**src/rtl/pulse_stretch_pkg.sv**
```systemverilog
// Shared types and game-level defaults for ms-timed pulse stretching.
package pulse_stretch_pkg;

    typedef enum logic [1:0] {
        IDLE     = 2'd0,
        HOLD     = 2'd1,
        COOLDOWN = 2'd2
    } ps_state_e;

    localparam int PS_HOLD_MS_DEF = 100;
    localparam int PS_GAP_MS_DEF  = 0;

endpackage

```
**src/rtl/tick_sync.sv**
```systemverilog
// Brings the free-running 1 kHz square wave into the clk domain
// and emits a registered one-cycle tick per rising edge.
module tick_sync (
    input  logic clk,
    input  logic rst,
    input  logic clk_1ms,
    output logic tick
);

    logic s1;
    logic s2;
    logic s3;

    always_ff @(posedge clk) begin
        if (rst) begin
            s1   <= 1'b0;
            s2   <= 1'b0;
            s3   <= 1'b0;
            tick <= 1'b0;
        end else begin
            s1   <= clk_1ms;
            s2   <= s1;
            s3   <= s2;
            tick <= s2 & ~s3;
        end
    end

endmodule

```
**src/rtl/pulse_stretch.sv**
```systemverilog
// Stretches a one-cycle load pulse into a level held for HOLD_MS
// ticks, with optional retrigger and a post-hold cooldown.
module pulse_stretch
    import pulse_stretch_pkg::*;
#(
    parameter int HOLD_MS   = PS_HOLD_MS_DEF,
    parameter int GAP_MS    = PS_GAP_MS_DEF,
    parameter int RETRIGGER = 1,
    parameter int CNT_W     = 16
) (
    input  logic clk,
    input  logic rst,
    input  logic clk_1ms,
    input  logic load_in,
    output logic level_out,
    output logic busy,
    output logic done,
    output logic dropped
);

    localparam logic [CNT_W-1:0] HOLD_LD = CNT_W'(HOLD_MS);
    localparam logic [CNT_W-1:0] GAP_LD  = CNT_W'(GAP_MS);
    localparam logic [CNT_W-1:0] ONE     = CNT_W'(1);
    localparam bit               RETRIG  = (RETRIGGER != 0);
    localparam bit               HAS_GAP = (GAP_MS > 0);

    ps_state_e        state;
    logic [CNT_W-1:0] cnt;
    logic             tick;

    tick_sync u_tick_sync (
        .clk     (clk),
        .rst     (rst),
        .clk_1ms (clk_1ms),
        .tick    (tick)
    );

    always_ff @(posedge clk) begin
        if (rst) begin
            state     <= IDLE;
            cnt       <= '0;
            level_out <= 1'b0;
            busy      <= 1'b0;
            done      <= 1'b0;
            dropped   <= 1'b0;
        end else begin
            done    <= 1'b0;
            dropped <= 1'b0;
            unique case (state)
                IDLE: begin
                    if (load_in) begin
                        state     <= HOLD;
                        cnt       <= HOLD_LD;
                        level_out <= 1'b1;
                        busy      <= 1'b1;
                    end
                end
                HOLD: begin
                    // a reload beats a coincident final tick
                    if (load_in && RETRIG) begin
                        cnt <= HOLD_LD;
                    end else begin
                        if (load_in) begin
                            dropped <= 1'b1;
                        end
                        if (tick) begin
                            if (cnt == ONE) begin
                                level_out <= 1'b0;
                                done      <= 1'b1;
                                if (HAS_GAP) begin
                                    state <= COOLDOWN;
                                    cnt   <= GAP_LD;
                                end else begin
                                    state <= IDLE;
                                    cnt   <= '0;
                                    busy  <= 1'b0;
                                end
                            end else begin
                                cnt <= cnt - ONE;
                            end
                        end
                    end
                end
                COOLDOWN: begin
                    if (load_in) begin
                        dropped <= 1'b1;
                    end
                    if (tick) begin
                        if (cnt == ONE) begin
                            state <= IDLE;
                            cnt   <= '0;
                            busy  <= 1'b0;
                        end else begin
                            cnt <= cnt - ONE;
                        end
                    end
                end
                default: begin
                    state     <= IDLE;
                    cnt       <= '0;
                    level_out <= 1'b0;
                    busy      <= 1'b0;
                end
            endcase
        end
    end

endmodule

```
**config.mk**
```make
export PLATFORM = ihp-sg13g2
export DESIGN_NAME = pulse_stretch
export DESIGN_NICKNAME = d
export VERILOG_FILES = /design/src/rtl/pulse_stretch_pkg.sv /design/src/rtl/tick_sync.sv /design/src/rtl/pulse_stretch.sv
export SDC_FILE = /design/constraint.sdc
export NUM_CORES = 1
export LEC_CHECK = 0
export BUFFER_PORTS_ARGS = -buffer_cell sg13g2_buf_2
export CELL_PAD_IN_SITES_DETAIL_PLACEMENT = 0
export CELL_PAD_IN_SITES_GLOBAL_PLACEMENT = 1
export CORE_MARGIN = 25
export CORE_UTILIZATION = 43
export CTS_CLUSTER_DIAMETER = 80
export DETAILED_ROUTE_END_ITERATION = 7
export PLACE_DENSITY = 0.82
export SETUP_SLACK_MARGIN = 0.2
export SYNTH_ARGS = -nofsm -noshare
export SYNTH_HDL_FRONTEND = slang
export SYNTH_SLANG_ARGS = --single-unit
```
**constraint.sdc**
```tcl
create_clock -name clk -period 1.1 [get_ports clk]
set_input_delay 0.22 -clock clk [delete_from_list [all_inputs] [get_ports clk]]
set_output_delay 0.22 -clock clk [all_outputs]
set_load 0.01 [all_outputs]
```
==> impl_metrics.yaml, run 1 <==
critical_path:
  path_buf_inv: 1
  cp_cell_sequence: "or3_1 -> or4_1 -> buf_1 -> or3_1 -> a21oi_1"
  crit_top_cell: "or3_1"
  crit_fanout: 5
  slowest_delay_ns: 0.25
  slowest_stage: "or4_1"
  endpoint_kind: "flip-flop"
  r2r_slack_ns: 0.04
  worstSetupPathType: "flip-flop to flip-flop"
  cp.arrival_ns: 1.14
  startpoint_type: "flip-flop"
  path_delay_family: "simple AND/OR/NAND/NOR gates"
  required_ns: 1.17
sta:
  maxSlewHeadroom: 0.913
  period_share: 0.968
  rsz0062_at_grt: "yes"
  period_needed_ns: 1.06
  final_max_slew_viol_count: 0
  fin_skew_ns: 0.0137
  fin_setup_tns_ns: 0
  finalHoldViolations: 0
  fmax_mhz: 939
  drv_fanout: 0
  tightest_slew_ns: 0.219
  setup_viol: 0
cells_and_area:
  syn2layout_area_growth_pct: 25.5
  fillers: 230
  final_nets: 159
  drive_gt1_frac: 0.200
  antennaDiodeCount: 0
  final_cells: 155
clocking:
  cts_hold_buf: 0
  root_buffer: "buf_2"
  cts_buffers: 5
  clk_pin_slew_ns: 0.08
  cts_num_sinks: 22
  clock_latency_ns: 0.20
  clock_path_buffers: 2
  tritoncts: "done"
  htree_levels: 2
place:
  portBuffers: 6
  place_congestion: 0.452
  detailed_place_hpwl_mm: 2.01
  dp.cells: 135
floorplanning:
  die-area_um2: 13500
  ios: 8
  tap_cells: 0
  die_w_um: 116
  start_util: 0.448
  core_area_um2: 4230
  die_h_um: 116
  fp-row-count: 17
global_route:
  track_usage: 0.0320
  overflow: 0
  antenna_found_initial: 0
  grt_pass1_wl_mm: 4.89
  grt_max_degree: 9
  grt_pass1_vias: 851
power_and_ir_drop:
  ir_worst_vdd_mv: 3.31
  powerDensity_nw_per_um2: 603
  p_leak_nw: 126
worst_hold_path:
  hp-class: "primary input to flip-flop"
yosys:
  yosys.cell_count.top_type: "dfrbpq_1"
  synth_top_area_cell: "dfrbpq_1"
  ys.flop_type: "dfrbpq_1"
  synthCells: 105
  synth-seq-cells: 22
  netlist_area_um2: 1890
  synth_comb_area_leader: "simple AND/OR/NAND/NOR gates"
  synth_top_cells_by_area: "dfrbpq_1 57%, a21oi_1 5.7%, xnor2_1 3.8%"
  netlist_top_cells_count: "22 x dfrbpq_1, 12 x a21oi_1, 8 x nor2_1"
  yosysSeqAreaShare: 0.569
  yosys.area_share.simple: 0.227
  avgSynthCellArea_um2: 18.0
  yosysWarnings: 1
  synth.area.mux_share: 0
  synth_compound_area_frac: 0.0987
  synth_top_area_frac: 0.569
  synth-xor-area-share: 0.0536
  yosysUniqueCellTypes: 24
flow_run:
  maxCapViolations: 0
route:
  vias_per_cell: 5.42
  ant_nets: 0
  drt-initial-drc-count: 56
  routed-via-count: 840
  drt_pass1_iterations: 4
  wl_per_cell_um: 18.6
  drc: 0
  finalWirelength_mm: 2.89
run_status:
  outcome: "finished clean"
==> cells by family after synthesis <==
family | count (synthesis)
flops | 22
other cells | 2
buf+inv | 10
xor+xnor | 7
simple gates | 44
compound gates | 20
==> repair_timing <==
action,in CTS,in global routing
cloned,0,0
endpoints found under the hold margin,0,0
pin swaps,8,19
setup buffers,8,5
resized for setup,10,10
endpoints found under the setup margin,17,17
==> path summary, 6_finish.rpt <==
check / start / endpoint / cells past startpoint
max: cnt[2]$_SDFFE_PP0P_ / cnt[11]$_SDFFE_PP0P_ / 5
min: clk_1ms / u_tick_sync.s1$_SDFF_PP0_ / 2
max reg2reg: cnt[2]$_SDFFE_PP0P_ / cnt[11]$_SDFFE_PP0P_ / 5
min reg2reg: u_tick_sync.s3$_SDFF_PP0_ / u_tick_sync.tick$_SDFF_PP0_ / 1
==> cell type report <==
| cell class | count | area [µm²] | share of cell area |
|---|---|---|---|
| Clock buffer | 5 | 45.4 | 0.0191 |
| Clock inverter | 2 | 10.9 | 0.00458 |
| Inverter | 3 | 16.3 | 0.00687 |
| Multi-Input combinational cell | 71 | 789 | 0.332 |
| Sequential cell | 22 | 1090 | 0.456 |
| Tie cell | 23 | 167 | 0.0702 |
| Timing Repair Buffer | 29 | 263 | 0.111 |
==> cell usage in the layout (no fill, tap or decap) <==
cell type	count
and4_1	1
nor2b_1	4
buf_1	16
or2_1	5
buf_2	16
nor2b_2	1
a21oi_2	1
or4_1	2
nor3_2	2
tiehi	22
nor4_2	4
or3_1	5
nor4_1	1
nand3b_1	2
xnor2_1	5
dfrbpq_2	4
nand2_1	2
nor3_1	1
a21oi_1	11
dfrbpq_1	18
xor2_1	2
a221oi_1	1
tielo	1
buf_8	2
nor2_1	8
o21ai_1	7
nand2_2	1
nand3_1	1
inv_1	5
nand2b_1	4
==> flip-flops by register name, indices dropped and copies added (netlist names) <==
signal and flops:
cnt 16, done 1, level_out 1, u_tick_sync.s1 1, u_tick_sync.s2 1, u_tick_sync.s3 1
u_tick_sync.tick 1
==> metrics by stage <==
step / worst slack (ns) / util / total power, mW / cell area, µm² / hold slack, ns
after floorplan: 0.0653 / - / 1.16 / 2060 / 0.214
after global placement: 0.0466 / 0.499 / 1.17 / 2110 / 0.219
after detailed placement: 0.0291 / 0.499 / 1.17 / 2110 / 0.219
after CTS: 0.0405 / 0.540 / 1.43 / 2280 / 0.163
after global routing: -0.0311 / 0.562 / 1.49 / 2380 / 0.148
final: 0.0351 / 0.562 / 1.43 / 2380 / 0.171
==> report_power, final <==
group	switching, mW	internal [mW]
Clock	0.168	0.0964
Sequential	0.00662	1.09
Combinational	0.0437	0.0283
Total	0.218	1.22
==> per-layer routing <==
layer   part of all wire  wire length, µm  global-route usage  vias up
Metal5                 0                0                   0        -
Metal1                 -                -                   -      453
Metal4             0.019               55                   0        0
Metal3              0.39             1130              0.0468       15
Metal2              0.59             1700              0.0855      372
Power figures use the tool's default switching activity.
==> run 2, diff against run 1 <==
==> constraint.sdc (replaced) <==
create_clock -name clk -period 0.9 [get_ports clk]
set_input_delay 0.18 -clock clk [delete_from_list [all_inputs] [get_ports clk]]
set_output_delay 0.18 -clock clk [all_outputs]
set_load 0.01 [all_outputs]
==> run 2 against run 1 <==
The flow now finishes with violations (setup timing). Worst hold slack worse by 0.038 ns. Final area rose by 8.9%. Combinational power is 54% higher. Clock skew fell by 0.0067 ns. Largest power group unchanged.
==> impl_metrics.yaml, run 2 (synthesis results as in run 1) <==
power_and_ir_drop:
  internal_power_mw: 1.51
  power_mw: 1.79
  powerDensity_nw_per_um2: 692
  power_frac_comb: 0.062
  p_seq_frac: 0.746
  clockPowerShare: 0.192
  ir_worst_vdd_mv: 5.26
  swShare: 0.156
  switchingPower_mw: 0.279
  p_leak_nw: 113
flow_run:
  maxCapViolations: 0
cells_and_area:
  regMostFlops: "cnt"
  final_cells: 177
  drive_gt1_frac: 0.181
  antennaDiodeCount: 0
  layout_commonest_cell: "buf_1"
  final_nets: 180
  multi_input_area_um2: 786
  largest_register_ffs: 16
  fillers: 241
  syn2layout_area_growth_pct: 36.7
  mostFrequentLayoutCells: "34 x buf_1, 22 x tiehi, 21 x dfrbpq_1, 15 x buf_2, 9 x a21oi_1"
  seqCellArea_um2: 1080
  fin_util: 0.613
sta:
  worst_slack_ns: -0.173
  tightest_slew_ns: 0.192
  period_needed_ns: 1.07
  finalHoldViolations: 0
  rsz0062_at_grt: "yes"
  holdWs_ns: 0.133
  fmax_mhz: 932
  final_max_slew_viol_count: 0
  maxSlewHeadroom: 0.923
  setup_viol: 17
  fin_skew_ns: 0.00700
  period_share: 1.19
  drv_fanout: 0
route:
  finalWirelength_mm: 3.15
  drt-initial-drc-count: 53
  drc: 0
  routed-via-count: 881
  wl_per_cell_um: 17.8
  ant_nets: 0
  drt_pass1_iterations: 4
  vias_per_cell: 4.98
run_status:
  violations: "setup timing"
  outcome: "finished, violations left"
global_route:
  grt_pass1_wl_mm: 5.17
  overflow: 0
  grt_max_degree: 8
  track_usage: 0.0339
  grt_pass1_vias: 891
  antenna_found_initial: 0
worst_hold_path:
  hp-class: "primary input to flip-flop"
  hold_path_startpoint: "clk_1ms"
  hold_path_depth: 2
  whs_endpoint: "u_tick_sync.s1$_SDFF_PP0_"
critical_path:
  critical_path.startpoint: "cnt[0]$_SDFFE_PP0P_"
  crit_fanout: 6
  worstSetupPathType: "flip-flop to flip-flop"
  cp.arrival_ns: 1.15
  r2r_slack_ns: -0.17
  r2r-end: "cnt[3]$_SDFFE_PP0P_"
  r2r_cells: 7
  startpoint_type: "flip-flop"
  required_ns: 0.98
  reg2reg_from: "cnt[0]$_SDFFE_PP0P_"
  endpoint_kind: "flip-flop"
floorplanning:
  fp-row-count: 17
  die_w_um: 116
  die-area_um2: 13500
  ios: 8
  die_h_um: 116
  tap_cells: 0
  start_util: 0.448
  core_area_um2: 4230
clocking:
  clock_path_buffers: 2
  tritoncts: "done"
  cts_buffers: 5
  cts_num_sinks: 22
  htree_levels: 2
  root_buffer: "buf_2"
  cts_hold_buf: 0
  clock_latency_ns: 0.20
  clk_pin_slew_ns: 0.07
place:
  detailed_place_hpwl_mm: 2.28
  dp.cells: 160
  place_congestion: 0.452
  portBuffers: 6
==> run 2: metrics by stage <==
stage | instance area (µm²) | setup TNS (ns) | setup slack (ns)
finish | 2590 | -2.04 | -0.173
global route | 2590 | -3.08 | -0.245
CTS | 2480 | -1.20 | -0.132
detailed placement | 2290 | -1.17 | -0.136
global placement | 2290 | -0.818 | -0.0928
floorplan | 2080 | -0.777 | -0.130
==> run 2: repair_timing <==
| item | 4_1_cts | 5_1_grt |
|---|---|---|
| setup buffers | 3 | 6 |
| setup endpoints to repair | 20 | 20 |
| gates resized for setup | 13 | 11 |
| pin swaps | 7 | 12 |
| endpoints found under the hold margin | 0 | 0 |
==> run 2: worst max path at each step <==
stage / end / slack [ns] / cells after the start
after global routing: cnt[11]$_SDFFE_PP0P_ / -0.24 / 5
after floorplan: cnt[14]$_SDFFE_PP0P_ / -0.13 / 6
final: cnt[3]$_SDFFE_PP0P_ / -0.17 / 7
after CTS: cnt[10]$_SDFFE_PP0P_ / -0.13 / 5
after detailed placement: cnt[11]$_SDFFE_PP0P_ / -0.14 / 5
after global placement: cnt[13]$_SDFFE_PP0P_ / -0.09 / 5
==> run 2: power by group through the flow <==
stage                     logic [mW]  registers, mW  clock network [mW]
after detailed placement      0.0840           1.36                   0
after global routing           0.123           1.33               0.397
final                          0.111           1.34               0.343
after global placement        0.0808           1.36                   0
after CTS                      0.101           1.33               0.359
after floorplan               0.0565           1.36                   0
==> run 2: cell type report <==
| cell class | instances | area share |
|---|---|---|
| clock buffer | 6 | 0.0203 |
| clock inverter | 2 | 0.00420 |
| inverter | 3 | 0.00631 |
| multi-input combinational | 71 | 0.303 |
| sequential | 22 | 0.417 |
| tie | 23 | 0.0645 |
| timing repair buffer | 50 | 0.184 |
==> run 2: critical path, stage by stage (launching register included) <==
cell      delay, ns
dfrbpq_1       0.19
nand3b_1       0.16
buf_1          0.11
buf_2          0.08
buf_8          0.08
or2_1          0.13
o21ai_1        0.12
a21oi_1        0.09
==> run 2: per-layer routing <==
layer / share of wire / vias to the layer above / wire length, µm / GRT usage
Metal5: 0 / - / 0 / 0
Metal4: 0.016 / 0 / 52 / 0.00135
Metal3: 0.38 / 8 / 1180 / 0.0478
Metal2: 0.61 / 378 / 1920 / 0.0920
Metal1: - / 495 / - / -
